`src/rtl/vga_pkg.sv`:
```
// rtl/vga_pkg.sv - VGA 640x480@60 timing constants and coordinate type shared with renderers
package vga_pkg;

    localparam int H_ACTIVE_DEF = 640;
    localparam int H_FP_DEF     = 16;
    localparam int H_SYNC_DEF   = 96;
    localparam int H_BP_DEF     = 48;

    localparam int V_ACTIVE_DEF = 480;
    localparam int V_FP_DEF     = 10;
    localparam int V_SYNC_DEF   = 2;
    localparam int V_BP_DEF     = 33;

    localparam int PIPE_DEPTH_DEF = 1;

    localparam int COORD_W   = 10;
    localparam int COORD_MAX = 1 << COORD_W;

    typedef logic [COORD_W-1:0] coord_t;

    function automatic int axis_total(input int active, input int fp, input int sync, input int bp);
        return active + fp + sync + bp;
    endfunction

    localparam int H_TOTAL_DEF = axis_total(H_ACTIVE_DEF, H_FP_DEF, H_SYNC_DEF, H_BP_DEF);
    localparam int V_TOTAL_DEF = axis_total(V_ACTIVE_DEF, V_FP_DEF, V_SYNC_DEF, V_BP_DEF);

endpackage

```
`src/rtl/vga_timing_gen_if.sv`:
```
// rtl/vga_timing_gen_if.sv - raster coordinate and sync bundle driven by vga_timing_gen
interface vga_timing_gen_if;
    import vga_pkg::*;

    coord_t DrawX;
    coord_t DrawY;
    logic   blank;
    logic   hs;
    logic   vs;
    logic   frame_start;

    modport master (output DrawX, DrawY, blank, hs, vs, frame_start);
    modport slave  (input  DrawX, DrawY, blank, hs, vs, frame_start);
endinterface

```
`src/rtl/vga_axis_counter.sv`:
```
// rtl/vga_axis_counter.sv - one raster axis: wrap counter plus active/sync decode of its next value
module vga_axis_counter
    import vga_pkg::*;
#(
    parameter int ACTIVE = H_ACTIVE_DEF,
    parameter int FP     = H_FP_DEF,
    parameter int SYNC   = H_SYNC_DEF,
    parameter int BP     = H_BP_DEF
) (
    input  logic   clk,
    input  logic   rst_n,
    input  logic   en_i,
    output coord_t cnt_o,
    output logic   wrap_o,
    output logic   active_d_o,
    output logic   sync_n_d_o
);

    localparam int     TOTAL      = axis_total(ACTIVE, FP, SYNC, BP);
    localparam coord_t CNT_LAST   = coord_t'(TOTAL - 1);
    localparam coord_t ACTIVE_END = coord_t'(ACTIVE);
    localparam coord_t SYNC_FIRST = coord_t'(ACTIVE + FP);
    localparam coord_t SYNC_LAST  = coord_t'(ACTIVE + FP + SYNC - 1);

    if (TOTAL > COORD_MAX) begin : g_bad_total
        $error("vga_axis_counter: axis total %0d exceeds %0d", TOTAL, COORD_MAX);
    end

    coord_t cnt_q;
    coord_t cnt_d;

    // Wrap is an explicit compare so totals below 1024 never rely on overflow.
    always_comb begin
        cnt_d = cnt_q;
        if (en_i) begin
            cnt_d = (cnt_q == CNT_LAST) ? '0 : cnt_q + coord_t'(1);
        end
    end

    always_ff @(posedge clk or negedge rst_n) begin
        if (!rst_n) begin
            cnt_q <= '0;
        end else begin
            cnt_q <= cnt_d;
        end
    end

    assign cnt_o      = cnt_q;
    assign wrap_o     = en_i && (cnt_q == CNT_LAST);
    assign active_d_o = (cnt_d < ACTIVE_END);
    assign sync_n_d_o = !((cnt_d >= SYNC_FIRST) && (cnt_d <= SYNC_LAST));

endmodule

```
`src/rtl/vga_timing_gen.sv`:
```
// rtl/vga_timing_gen.sv - VGA raster timing generator; VGA_SYNC_DELAY_EN adds PIPE_DEPTH stages on syncs
module vga_timing_gen
    import vga_pkg::*;
#(
    parameter int H_ACTIVE   = H_ACTIVE_DEF,
    parameter int H_FP       = H_FP_DEF,
    parameter int H_SYNC     = H_SYNC_DEF,
    parameter int H_BP       = H_BP_DEF,
    parameter int V_ACTIVE   = V_ACTIVE_DEF,
    parameter int V_FP       = V_FP_DEF,
    parameter int V_SYNC     = V_SYNC_DEF,
    parameter int V_BP       = V_BP_DEF,
    parameter int PIPE_DEPTH = PIPE_DEPTH_DEF
) (
    input  logic                    vga_clk,
    input  logic                    reset_n,
    vga_timing_gen_if.master        vga_o
);

    if (PIPE_DEPTH < 1) begin : g_bad_pipe
        $error("vga_timing_gen: PIPE_DEPTH must be at least 1");
    end

    coord_t h_cnt;
    coord_t v_cnt;
    logic   h_wrap;
    logic   v_wrap;
    logic   h_active_d;
    logic   v_active_d;
    logic   h_sync_n_d;
    logic   v_sync_n_d;

    vga_axis_counter #(
        .ACTIVE (H_ACTIVE),
        .FP     (H_FP),
        .SYNC   (H_SYNC),
        .BP     (H_BP)
    ) u_h_axis (
        .clk        (vga_clk),
        .rst_n      (reset_n),
        .en_i       (1'b1),
        .cnt_o      (h_cnt),
        .wrap_o     (h_wrap),
        .active_d_o (h_active_d),
        .sync_n_d_o (h_sync_n_d)
    );

    vga_axis_counter #(
        .ACTIVE (V_ACTIVE),
        .FP     (V_FP),
        .SYNC   (V_SYNC),
        .BP     (V_BP)
    ) u_v_axis (
        .clk        (vga_clk),
        .rst_n      (reset_n),
        .en_i       (h_wrap),
        .cnt_o      (v_cnt),
        .wrap_o     (v_wrap),
        .active_d_o (v_active_d),
        .sync_n_d_o (v_sync_n_d)
    );

    logic blank_q, blank_d;
    logic hs_q, hs_d;
    logic vs_q, vs_d;
    logic frame_start_q, frame_start_d;

    // Decoding the next counter values keeps these flops in step with DrawX/DrawY.
    always_comb begin
        blank_d       = h_active_d && v_active_d;
        hs_d          = h_sync_n_d;
        vs_d          = v_sync_n_d;
        frame_start_d = v_wrap;
    end

    always_ff @(posedge vga_clk or negedge reset_n) begin
        if (!reset_n) begin
            blank_q       <= 1'b1;
            hs_q          <= 1'b1;
            vs_q          <= 1'b1;
            frame_start_q <= 1'b0;
        end else begin
            blank_q       <= blank_d;
            hs_q          <= hs_d;
            vs_q          <= vs_d;
            frame_start_q <= frame_start_d;
        end
    end

`ifdef VGA_SYNC_DELAY_EN
    logic [PIPE_DEPTH-1:0] blank_pipe_q;
    logic [PIPE_DEPTH-1:0] hs_pipe_q;
    logic [PIPE_DEPTH-1:0] vs_pipe_q;
    logic [PIPE_DEPTH-1:0] fs_pipe_q;

    // Only the sync/blank side is delayed; renderers still address ROMs with undelayed DrawX/DrawY.
    always_ff @(posedge vga_clk or negedge reset_n) begin
        if (!reset_n) begin
            blank_pipe_q <= '0;
            hs_pipe_q    <= '1;
            vs_pipe_q    <= '1;
            fs_pipe_q    <= '0;
        end else begin
            blank_pipe_q[0] <= blank_q;
            hs_pipe_q[0]    <= hs_q;
            vs_pipe_q[0]    <= vs_q;
            fs_pipe_q[0]    <= frame_start_q;
            for (int i = 1; i < PIPE_DEPTH; i++) begin
                blank_pipe_q[i] <= blank_pipe_q[i-1];
                hs_pipe_q[i]    <= hs_pipe_q[i-1];
                vs_pipe_q[i]    <= vs_pipe_q[i-1];
                fs_pipe_q[i]    <= fs_pipe_q[i-1];
            end
        end
    end

    assign vga_o.blank       = blank_pipe_q[PIPE_DEPTH-1];
    assign vga_o.hs          = hs_pipe_q[PIPE_DEPTH-1];
    assign vga_o.vs          = vs_pipe_q[PIPE_DEPTH-1];
    assign vga_o.frame_start = fs_pipe_q[PIPE_DEPTH-1];
`else
    assign vga_o.blank       = blank_q;
    assign vga_o.hs          = hs_q;
    assign vga_o.vs          = vs_q;
    assign vga_o.frame_start = frame_start_q;
`endif

    assign vga_o.DrawX = h_cnt;
    assign vga_o.DrawY = v_cnt;

endmodule
```
`src/flat_wrapper.sv`:
```
// flat-port wrapper written by rule: the top's interface ports become plain ports
module vga_timing_gen_flat import vga_pkg::*;
#(
    parameter int H_ACTIVE   = H_ACTIVE_DEF,
    parameter int H_FP       = H_FP_DEF,
    parameter int H_SYNC     = H_SYNC_DEF,
    parameter int H_BP       = H_BP_DEF,
    parameter int V_ACTIVE   = V_ACTIVE_DEF,
    parameter int V_FP       = V_FP_DEF,
    parameter int V_SYNC     = V_SYNC_DEF,
    parameter int V_BP       = V_BP_DEF,
    parameter int PIPE_DEPTH = PIPE_DEPTH_DEF
)
  (vga_clk, reset_n, vga_o_DrawX, vga_o_DrawY, vga_o_blank, vga_o_hs, vga_o_vs, vga_o_frame_start);
  vga_timing_gen_if vga_o_i ();
  input  logic vga_clk;
  input  logic reset_n;
  output wire logic [$bits(vga_o_i.DrawX)-1:0] vga_o_DrawX;
  output wire logic [$bits(vga_o_i.DrawY)-1:0] vga_o_DrawY;
  output wire logic [$bits(vga_o_i.blank)-1:0] vga_o_blank;
  output wire logic [$bits(vga_o_i.hs)-1:0] vga_o_hs;
  output wire logic [$bits(vga_o_i.vs)-1:0] vga_o_vs;
  output wire logic [$bits(vga_o_i.frame_start)-1:0] vga_o_frame_start;
  assign vga_o_DrawX = vga_o_i.DrawX;
  assign vga_o_DrawY = vga_o_i.DrawY;
  assign vga_o_blank = vga_o_i.blank;
  assign vga_o_hs = vga_o_i.hs;
  assign vga_o_vs = vga_o_i.vs;
  assign vga_o_frame_start = vga_o_i.frame_start;
  vga_timing_gen #(.H_ACTIVE(H_ACTIVE), .H_FP(H_FP), .H_SYNC(H_SYNC), .H_BP(H_BP), .V_ACTIVE(V_ACTIVE), .V_FP(V_FP), .V_SYNC(V_SYNC), .V_BP(V_BP), .PIPE_DEPTH(PIPE_DEPTH)) u_core (.vga_clk(vga_clk), .reset_n(reset_n), .vga_o(vga_o_i));
endmodule
```
`config.mk`:
```
export PLATFORM = asap7
export DESIGN_NAME = vga_timing_gen_flat
export DESIGN_NICKNAME = d
export VERILOG_FILES = /design/src/rtl/vga_pkg.sv /design/src/rtl/vga_timing_gen_if.sv /design/src/rtl/vga_axis_counter.sv /design/src/rtl/vga_timing_gen.sv /design/src/flat_wrapper.sv
export SDC_FILE = /design/constraint.sdc
export NUM_CORES = 1
export LEC_CHECK = 0
export BUFFER_PORTS_ARGS = -buffer_cell BUFx4_ASAP7_75t_R
export CAP_MARGIN = 20
export CORE_MARGIN = 2
export CORE_UTILIZATION = 35
export CORNER = WC
export CTS_CLUSTER_DIAMETER = 8
export DETAILED_ROUTE_END_ITERATION = 12
export PLACE_DENSITY = 0.67
export SETUP_SLACK_MARGIN = 15.0
export SLEW_MARGIN = 20
export SYNTH_ARGS = -nofsm -noshare
export SYNTH_HDL_FRONTEND = slang
export SYNTH_SLANG_ARGS = --single-unit
```
`constraint.sdc`:
```
# times in ps, capacitances in fF
create_clock -name vga_clk -period 1140 [get_ports vga_clk]
set_input_delay 171 -clock vga_clk [delete_from_list [all_inputs] [get_ports vga_clk]]
set_output_delay 171 -clock vga_clk [all_outputs]
set_load 5 [all_outputs]
```
Word-level counts from Yosys, hierarchy flattened --
Cells that the tools add are included.
Word-level totals: bits in registers 24, word-level logic and storage cells 25
Operators by class: reductions and logical operators 6, order comparisons 6, eq/ne operators 2, add/sub/neg operators 2, multiplexer cells 3
Operators with widths (count):
- 2-to-1 mux 10 bit | 3
- adder 10 x 1 -> 10 bit (second input constant) | 2
- == test 10 bit (second input constant) | 2
- greater-or-equal comparator 10 bit (second input constant) | 1
- greater-or-equal comparator 10 x 9 -> 1 bit (second input constant) | 1
- less-or-equal comparator 10 bit (second input constant) | 1
- less-or-equal comparator 10 x 9 -> 1 bit (second input constant) | 1
- less-than comparator 10 bit (second input constant) | 1
- less-than comparator 10 x 9 -> 1 bit (second input constant) | 1
- logical AND 1 bit | 4
- zero test 1 bit | 2

Logic depth before layout (Yosys ltp) --
Gate-level depths: netlist (run 1).
depth in word-level cells 6, depth in mapped cells 7, mapped depth without buffers 5

Cells and area by module --
A second synthesis (run 1) with hierarchy kept.
Second synthesis, totals: cell total of the unflattened synthesis 125, area, all modules 18.415 µm²
Modules (own cells, without submodules):
- vga_axis_counter at u_core.u_v_axis | times used 1, area each 8.296 µm², sequential area each 3.791 µm², cells each 57
- vga_axis_counter at u_core.u_h_axis | times used 1, area each 8.238 µm², sequential area each 3.791 µm², cells each 58
- vga_timing_gen | times used 1, area each 1.881 µm², sequential area each 1.516 µm², cells each 10

Worst setup path after synthesis (run 1) --
OpenSTA, ideal clock, no wires.
path kind flip-flop to flip-flop, from reg u_core.u_h_axis.cnt_q[0] (netlist: u_core.u_h_axis.cnt_o[0]), to reg u_core.u_v_axis.cnt_q[9] (netlist: u_core.u_v_axis.cnt_o[9]), cell stages (with the launch flop) 7, setup slack 676.2 ps, required time 1106.2 ps, arrival 430.0 ps, buffers on the path 1, cells stage by stage DFFASRHQNx1 > OR5x1 > BUFx6f > OR5x1 > OR3x1 > XNOR2x2 > AND2x2
Between the ends: word-level cells in the longest chain between the ends 2
Ends and longest elaborated chain:
- start: declaration | RTL line vga_axis_counter.sv:29 | coord_t cnt_q;
- start signal: assignment | RTL line vga_axis_counter.sv:44 | cnt_q <= cnt_d;
- == test 10 bit | RTL line vga_axis_counter.sv:49 | assign wrap_o = en_i && (cnt_q == CNT_LAST);
- 2-to-1 mux 10 bit | RTL line vga_axis_counter.sv:35 | if (en_i) begin
- via u_core.u_v_axis.cnt_d[9] | RTL line vga_axis_counter.sv:30 | coord_t cnt_d;
- end signal: assignment | RTL line vga_axis_counter.sv:44
- end: declaration | RTL line vga_axis_counter.sv:29
The timed path passes the listed nets, and every way through them passes these cells.

Worst setup path after layout (run 1) --
from reg u_core.u_h_axis.cnt_q[0] (netlist: u_core.u_h_axis.cnt_o[0]), to reg u_core.vs_q (netlist: u_core.vga_o.vs)
Between the ends: word-level cells in the longest chain between the ends 5
Ends and longest elaborated chain:
- == test 10 bit * | RTL line vga_axis_counter.sv:49
- 2-to-1 mux 10 bit * | RTL line vga_axis_counter.sv:35
- greater-or-equal comparator 10 x 9 -> 1 bit / less-or-equal comparator 10 x 9 -> 1 bit (equally long branches) | RTL line vga_axis_counter.sv:51 | assign sync_n_d_o = !((cnt_d >= SYNC_FIRST) && (cnt_d <= SYNC_LAST));
- logical AND 1 bit * | RTL line vga_axis_counter.sv:51
- zero test 1 bit * | RTL line vga_axis_counter.sv:51
- via u_core.u_v_axis.sync_n_d_o | RTL line vga_axis_counter.sv:16 | output logic sync_n_d_o
- end signal: assignment | RTL line vga_timing_gen.sv:85 | vs_q <= vs_d;
- end: declaration | RTL line vga_timing_gen.sv:65 | logic vs_q, vs_d;
Mark *: on every way through the listed nets, which the timed path passes. The rest lies on a longest branch.

==> results.toml, run 1 <==
[finish]
n_antenna_cell = 0
final_common_cell = "INVx1"
stdcell_area_um2 = 23.3
layout_common_cells = "INVx1, BUFx4, DFFASRHQNx1, TIEHIx1"
drive_gt1_frac = 0.318
final_util = 0.466
syn_to_final_growth_pct = 28.5
final_nets = 176

[pwr]
power_frac_seq = 0.516
p_switching_mw = 0.00661
p_int_mw = 0.0165
clockPowerShare = 0.437
p_total_mw = 0.0234
p_leak_nw = 293
p_per_area_mw_per_mm2 = 1000
combPwrFrac = 0.047
p_sw_frac = 0.282
peakVddDrop_v = 0.000325

[clock_network]
numCtsBuffers = 3
root_buffer = "BUFx2"
clkTransAtPathRegs_ps = 66
post-cts-setup-buffer-count = 0
cts_tree = "done"
cts_resized = 0
htreeDepth = 1
clk_latency_ps = 74
clockBufferDepth = 2
cts.sinks = 24
hold_buffers = 0

[global_routing]
grt_start_max_net_pins = 25
grt_overflow_total = 0
grt.total_usage = 0.0332
grt_pass1_wl_um = 543
grt_pass1_vias = 1159

[setup_path]
cp.arrival_ps = 601
required_ps = 1209
r2r_setup_slack_ps = 608
critPathKind = "reg2reg"
cp-start-kind = "register"
reg2reg_to = "u_core.vga_o.vs"
critPathCaptureType = "register"
rr_startpoint = "u_core.u_h_axis.cnt_o[0]"
reg2regPathDepth = 5
crit_fanout = 11

[yosys]
async_reset_ff_frac = 1.00
synth.avg_cell_area_um2 = 0.147
synth_top_flop_cell = "DFFASRHQNx1"
yosys_warnings = 1
synth-seq-area-share = 0.501
synthCells = 124
ys_types = 27
netlist_area_um2 = 18.2
yosys_register_bits = 24

[status]
outcome = "finished clean"

[place]
place_ws_ps = 622
hpwlAfterDp_um = 270
dpl_cell_area_um2 = 22.9
gp_congestion = 0.492
port_buffers = 25

[die]
io_pins = 26
fp-row-count = 26
dieWidth_um = 11.2
die_h_um = 11.2
initial_utilization = 0.363
core_area_um2 = 50.0
die_area_um2 = 126

[routing]
m2_length_um = 119
drt_iter0_markers = 7
m4_length_um = 23
first_pass_iters = 2
wl_m3_um = 176
wl_um = 332
viasPerCell = 5.42
avgRoutedWirePerCell_um = 1.48
via_count = 1220
drcViolationCount = 0
drtAntennaViolNets = 0

[hold_path]
min_path_cells = 0
hold_path_class = "reg2reg"
holdPathEnd = "u_core.u_h_axis.cnt_o[0]"
min_from = "u_core.u_h_axis.cnt_o[0]"

[sta]
worst_slack_ps = 608
setup_tns_ps = 0
maxSlewHeadroom = 0.611
period_minus_slack_ps = 532
post-route-period-util = 0.466
setup_viol = 0
finClkSkew_ps = 9.80
finalHoldViolations = 0
rsz0062_at_grt = "false"
tightest_slew_ps = 124
slew_viol_final = 0
max_freq_mhz = 1880

[flow_run]
drv_cap = 0
-- how the worst max path moves through the flow --
stage | start | to | slack, ps | cells after the start
4_1_cts | u_core.u_h_axis.cnt_o[0] | u_core.vga_o.vs | 611 | 5
6_report | u_core.u_h_axis.cnt_o[0] | u_core.vga_o.vs | 608 | 5
3_5_place_dp | u_core.u_h_axis.cnt_o[0] | u_core.vga_o.vs | 622 | 5
3_3_place_gp | u_core.u_h_axis.cnt_o[0] | u_core.vga_o.vs | 632 | 5
2_1_floorplan | u_core.u_h_axis.cnt_o[0] | u_core.u_v_axis.cnt_o[9] | 676 | 6
5_1_grt | u_core.u_h_axis.cnt_o[0] | u_core.vga_o.vs | 603 | 5
-- through the flow --
stage          std cells  hold WS [ps]
6_report             225          91.4
3_3_place_gp         221          89.2
2_1_floorplan        147          86.5
5_1_grt              225          93.5
3_5_place_dp         221          93.7
4_1_cts              225          93.2
-- worst max-delay path, cell delays in order, from the launching register on --
cell and delay (ps):
DFFASRHQNx1 129, OR5x1 128, OR3x1 93, OA21x2 56, OR4x1 60, OR4x1 60
-- power by group through the flow --
| stage | Clock [mW] | Combinational (mW) | Sequential [mW] |
|---|---|---|---|
| 2_1_floorplan | 0 | 0.000566 | 0.0125 |
| 5_1_grt | 0.0109 | 0.00119 | 0.0121 |
| 3_5_place_dp | 0 | 0.00110 | 0.0125 |
| 4_1_cts | 0.0104 | 0.00110 | 0.0121 |
| 3_3_place_gp | 0 | 0.00109 | 0.0125 |
| 6_report | 0.0103 | 0.00110 | 0.0121 |
-- layout make-up --
type | instances | area [µm²]
fill | 263 | 26.7
sequential | 24 | 9.10
multi-input combinational | 66 | 7.42
timing repair buffer | 25 | 2.55
tap | 52 | 1.52
inverter | 30 | 1.31
tie | 24 | 1.05
clock buffer | 4 | 0.394
-- flip-flops by register name (all words and copies together), names as in the netlist --
name                      flops
u_core.u_h_axis.cnt_o        10
u_core.u_v_axis.cnt_o        10
u_core.vga_o.blank            1
u_core.vga_o.frame_start      1
u_core.vga_o.hs               1
u_core.vga_o.vs               1
-- synthesized netlist by cell type, types with 2 or more instances --
master | n | area share
INVx1 | 30 | 0.072
DFFASRHQNx1 | 24 | 0.50
OR3x1 | 9 | 0.043
XNOR2x2 | 9 | 0.079
OR2x2 | 7 | 0.034
AND2x2 | 6 | 0.029
OR5x1 | 5 | 0.032
NOR2x1 | 4 | 0.019
OAI21x1 | 4 | 0.026
OR4x1 | 4 | 0.022
AO21x1 | 3 | 0.014
AND4x1 | 2 | 0.011
BUFx2 | 2 | 0.0080
OA211x2 | 2 | 0.013
-- cell families (layout without fill, tap and decap cells) --
family	count (synthesis)	after routing	share of synthesized area
xor gates and xnor gates	11	11	0.0979
other	1	24	0.00241
buffers and inverters	33	59	0.0883
AOI/OAI and AO/OA	13	13	0.0859
and+or+nand+nor	42	42	0.225
DFF	24	24	0.501
-- metal layers --
layer | track usage | share of wire
M7 | 0 | 0
M3 | 0.0727 | 0.53
M2 | 0.0644 | 0.36
M6 | 0 | 0
M4 | 0.00968 | 0.069
M5 | 0.0136 | 0.042
No activity file was read; power rests on OpenSTA's default activity.
==> run 2, diff against run 1 <==
==> constraint.sdc (replaced) <==
# times in ps, capacitances in fF
create_clock -name vga_clk -period 530 [get_ports vga_clk]
set_input_delay 79.5 -clock vga_clk [delete_from_list [all_inputs] [get_ports vga_clk]]
set_output_delay 79.5 -clock vga_clk [all_outputs]
set_load 5 [all_outputs]
==> run 2 against run 1 <==
Against the previous run: clock power increased by 110%; cell area grew 0.94%; worst hold slack got worse by 84 ps; worst setup slack got worse by 570 ps; sequential share of layout area shrank 0.36 points; die area stayed put; flip-flop and latch count unchanged; clock skew fell by 1.3 ps; combinational power grew 95%; critical path type unchanged; critical endpoint unchanged; highest routed layer unchanged.
==> results.toml, run 2 (synthesized netlist as in run 1, its figures left out) <==
[finish]
fillers = 261
drive_gt1_frac = 0.330
fin_cells = 228
layout_common_cells = "INVx1, BUFx4, DFFASRHQNx1, TIEHIx1"
n_antenna_cell = 0
syn_to_final_growth_pct = 29.7
final_common_cell = "INVx1"
final_nets = 179

[global_routing]
busiest_layer = "M3"
grt_start_max_net_pins = 25
grt.m4_usage = 0.00903
grt.total_usage = 0.0346
use_m2 = 0.0661
grt_pass1_wl_um = 555
use_m3 = 0.0796
grt_overflow_total = 0
grt_pass1_vias = 1186

[sta]
setup_tns_ps = 0
finalHoldViolations = 0
maxSlewHeadroom = 0.691
tightest_slew_ps = 98.9
setup_viol = 0
post-route-period-util = 0.923
finClkSkew_ps = 8.48
fin_hold_ws_ps = 7.53
slew_viol_final = 0
max_freq_mhz = 2040
period_minus_slack_ps = 489
rsz0062_at_grt = "false"

[clock_network]
hold_buffers = 0
clk_latency_ps = 73
cts_resized = 0
post-cts-setup-buffer-count = 0
htreeDepth = 1
clkTransAtPathRegs_ps = 63
clockBufferDepth = 2
root_buffer = "BUFx2"
cts.sinks = 24
numCtsBuffers = 3
cts_tree = "done"

[die]
fp-row-count = 26
io_pins = 26
initial_utilization = 0.363
dieWidth_um = 11.2
die_area_um2 = 126
core_area_um2 = 50.0
die_h_um = 11.2

[place]
place_inst = 224
gp_congestion = 0.503
port_buffers = 25
hpwlAfterDp_um = 292

[routing]
viasPerCell = 5.46
first_pass_iters = 3
drcViolationCount = 0
drt_iter0_markers = 14
wl_um = 355
via_count = 1244
drtAntennaViolNets = 0
avgRoutedWirePerCell_um = 1.56

[pwr]
p_per_area_mw_per_mm2 = 2120
p_leak_nw = 299
peakVddDrop_v = 0.000682

[setup_path]
rr_startpoint = "u_core.u_h_axis.cnt_o[4]"
r2r_setup_slack_ps = 41
reg2regPathDepth = 5
critPathKind = "reg2reg"
required_ps = 600
crit_fanout = 8
critPathCaptureType = "register"
reg2reg_to = "u_core.vga_o.vs"
cp.arrival_ps = 559
cp-start-kind = "register"

[hold_path]
hold_path_class = "in2async"

[flow_run]
drv_cap = 0

[status]
outcome = "finished clean"
[run 2: layout make-up]
| cell class | count | area [µm²] | share of cell area |
|---|---|---|---|
| flip-flops and latches | 24 | 9.10 | 0.386 |
| tie cells | 24 | 1.05 | 0.0446 |
| multi-input cells | 66 | 7.42 | 0.315 |
| well taps | 52 | 1.52 | 0.0644 |
| repair buffers | 28 | 2.77 | 0.118 |
| clock buffers | 4 | 0.394 | 0.0167 |
| inverters | 30 | 1.31 | 0.0557 |
[run 2: power breakdown]
group          switching, mW  internal (mW)  total [mW]
Clock                 0.0123        0.00954      0.0218
Sequential                 0         0.0259      0.0260
Combinational        0.00176       0.000143     0.00215
Total                 0.0140         0.0356      0.0499
[run 2: routing by layer]
metal  up-vias  wire [µm]  part of all wire
M7           -          0                 0
M6           0          0                 0
M5           0         13             0.037
M4          18         22             0.062
M3          52        197              0.55
M2         699        121              0.34
M1         475          -                 -
[run 2: critical path, cell delays in order (launching register included)]
cell	delay [ps]
DFFASRHQNx1	120
OR5x1	101
OR3x1	88
OA21x2	56
OR4x1	60
OR4x1	60
[run 2: worst max-delay path by stage]
stage	from	endpoint	slack, ps	cells past startpoint
finish	u_core.u_h_axis.cnt_o[4]	u_core.vga_o.vs	41	5
global route	u_core.u_h_axis.cnt_o[4]	u_core.vga_o.vs	32	5
CTS	u_core.u_h_axis.cnt_o[4]	u_core.vga_o.vs	46	5
detailed placement	u_core.u_h_axis.cnt_o[4]	u_core.vga_o.blank	54	6
global placement	u_core.u_h_axis.cnt_o[4]	u_core.vga_o.vs	60	5
floorplan	u_core.u_h_axis.cnt_o[0]	u_core.u_v_axis.cnt_o[9]	66	6
[run 2: metrics by stage]
stage | cell area (µm²) | util | setup WS, ps | power (mW)
2_1_floorplan | 19.2 | - | 66.2 | 0.0279
3_3_place_gp | 23.2 | 0.463 | 60.4 | 0.0289
3_5_place_dp | 23.2 | 0.463 | 54.3 | 0.0290
4_1_cts | 23.6 | 0.471 | 46.1 | 0.0505
5_1_grt | 23.6 | 0.471 | 31.6 | 0.0515
6_report | 23.6 | 0.471 | 40.6 | 0.0499
==> run 3, diff against run 2 <==
--- a/config.mk
+++ b/config.mk
@@ -12,7 +12,7 @@
 export CORNER = WC
 export CTS_CLUSTER_DIAMETER = 8
 export DETAILED_ROUTE_END_ITERATION = 12
-export PLACE_DENSITY = 0.67
+export PLACE_DENSITY = 0.62
 export SETUP_SLACK_MARGIN = 15.0
 export SLEW_MARGIN = 20
 export SYNTH_ARGS = -nofsm -noshare
==> run 3 against run 2 <==
Against the previous run: critical path type unchanged; register-to-register slack about the same; via count down 5.2%; sequential power hardly changed; first-iteration DRC count grew 43%; global-route usage fell by 0.12 points; highest routed layer unchanged; combinational power decreased by 2%.
==> results.toml, run 3 (synthesized netlist as in run 1, its figures left out) <==
[sta]
setup_viol = 0
tightest_slew_ps = 97.6
max_freq_mhz = 2040
finalHoldViolations = 0
finClkSkew_ps = 7.72
rsz0062_at_grt = "false"
maxSlewHeadroom = 0.695
worst_slack_ps = 39.2
slew_viol_final = 0
post-route-period-util = 0.926
setup_tns_ps = 0
period_minus_slack_ps = 491
fin_hold_ws_ps = 6.65

[finish]
layout_common_cells = "INVx1, BUFx4, DFFASRHQNx1, TIEHIx1"
syn_to_final_growth_pct = 29.8
final_nets = 179
final_common_cell = "INVx1"
drive_gt1_frac = 0.335
n_antenna_cell = 0
stdcell_area_um2 = 23.6

[routing]
via_count = 1179
wl_um = 335
drcViolationCount = 0
viasPerCell = 5.17
drtAntennaViolNets = 0
drt_iter0_markers = 20
avgRoutedWirePerCell_um = 1.47
first_pass_iters = 2

[die]
die_area_um2 = 126
fp-row-count = 26
die_h_um = 11.2
io_pins = 26
core_area_um2 = 50.0
dieWidth_um = 11.2
initial_utilization = 0.363

[place]
port_buffers = 25
dpl_cell_area_um2 = 23.2
gp_congestion = 0.506
hpwlAfterDp_um = 271
place_ws_ps = 40.3

[clock_network]
root_buffer = "BUFx2"
clk_latency_ps = 74
cts_tree = "done"
clockBufferDepth = 2
hold_buffers = 0
numCtsBuffers = 3
clkTransAtPathRegs_ps = 63
cts.sinks = 24
htreeDepth = 1

[flow_run]
drv_cap = 0

[pwr]
p_per_area_mw_per_mm2 = 2120
peakVddDrop_v = 0.000712
p_leak_nw = 299

[setup_path]
cp-start-kind = "register"
cp_slowest_cell = "OR5x2"
reg2regPathDepth = 6
crit_fanout = 11
r2r_setup_slack_ps = 39
crit_start = "u_core.u_h_axis.cnt_o[1]"
cpMostUsedCell = "OR3x1"
rr_startpoint = "u_core.u_h_axis.cnt_o[1]"
cp.arrival_ps = 539
required_ps = 578
reg2reg_to = "u_core.vga_o.vs"
critPathKind = "reg2reg"
critPathCaptureType = "register"
cp_cell_sequence = "OR5x2, OR3x1, BUFx2, OR3x1, AOI21x1, OR4x1"
critPathMaxStageDelay_ps = 122

[hold_path]
hold_path_class = "in2async"

[global_routing]
grt_overflow_total = 0
grt_pass1_wl_um = 534
grt_start_max_net_pins = 25
grt_pass1_vias = 1115
grt.total_usage = 0.0334

[status]
outcome = "finished clean"
run 3: cell count changes in the layout (fill, tap and decap cells not counted):
cell,previous run,this run
OR5x1,5,4
OR5x2,0,1
run 3: cell type report:
type,instances,area [µm²]
Sequential cell,24,9.10
Tie cell,24,1.05
Clock buffer,4,0.394
Inverter,30,1.31
Fill cell,284,26.5
Tap cell,52,1.52
Timing Repair Buffer,28,2.77
Multi-Input combinational cell,66,7.44
run 3: worst max-delay path by stage:
stage / slack, ps / to / cells after the start
global route: 23 / u_core.vga_o.vs / 6
global placement: 49 / u_core.vga_o.vs / 5
finish: 39 / u_core.vga_o.vs / 6
CTS: 29 / u_core.vga_o.vs / 6
detailed placement: 40 / u_core.vga_o.vs / 6
floorplan: 66 / u_core.u_v_axis.cnt_o[9] / 6
run 3: critical path, delay by kind of cell, from the launching register on:
kind	cells	cell delay, ps
flops	1	122
simple gates	4	272
buf+inv	1	47
compound gates	1	23
run 3: repair_timing:
| item | in CTS | in global routing |
|---|---|---|
| hold endpoints to repair | 0 | 0 |
| setup buffers | 0 | 0 |
| endpoints found under the setup margin | 0 | 3 |
| gates resized for setup | 0 | 1 |
run 3: metrics by stage:
| step | power [mW] | instances | utilization |
|---|---|---|---|
| 6_report | 0.0501 | 228 | 0.471 |
| 5_1_grt | 0.0520 | 228 | 0.471 |
| 4_1_cts | 0.0506 | 228 | 0.471 |
| 3_5_place_dp | 0.0290 | 224 | 0.463 |
| 3_3_place_gp | 0.0290 | 224 | 0.463 |
| 2_1_floorplan | 0.0279 | 147 | - |
run 3: power breakdown:
group	internal, mW	switching (mW)	leakage, nW
Combinational	0.000143	0.00172	242
Sequential	0.0259	0	51.0
Clock	0.00954	0.0124	6.13
Total	0.0356	0.0142	299
run 3: metal layers:
metal	GRT usage	routed length, µm	vias to the layer above
M1	-	-	475
M2	0.0722	129	636
M3	0.0685	174	49
M4	0.00903	18	19
M5	0.0119	13	0
M6	0	0	0
M7	0	0	-
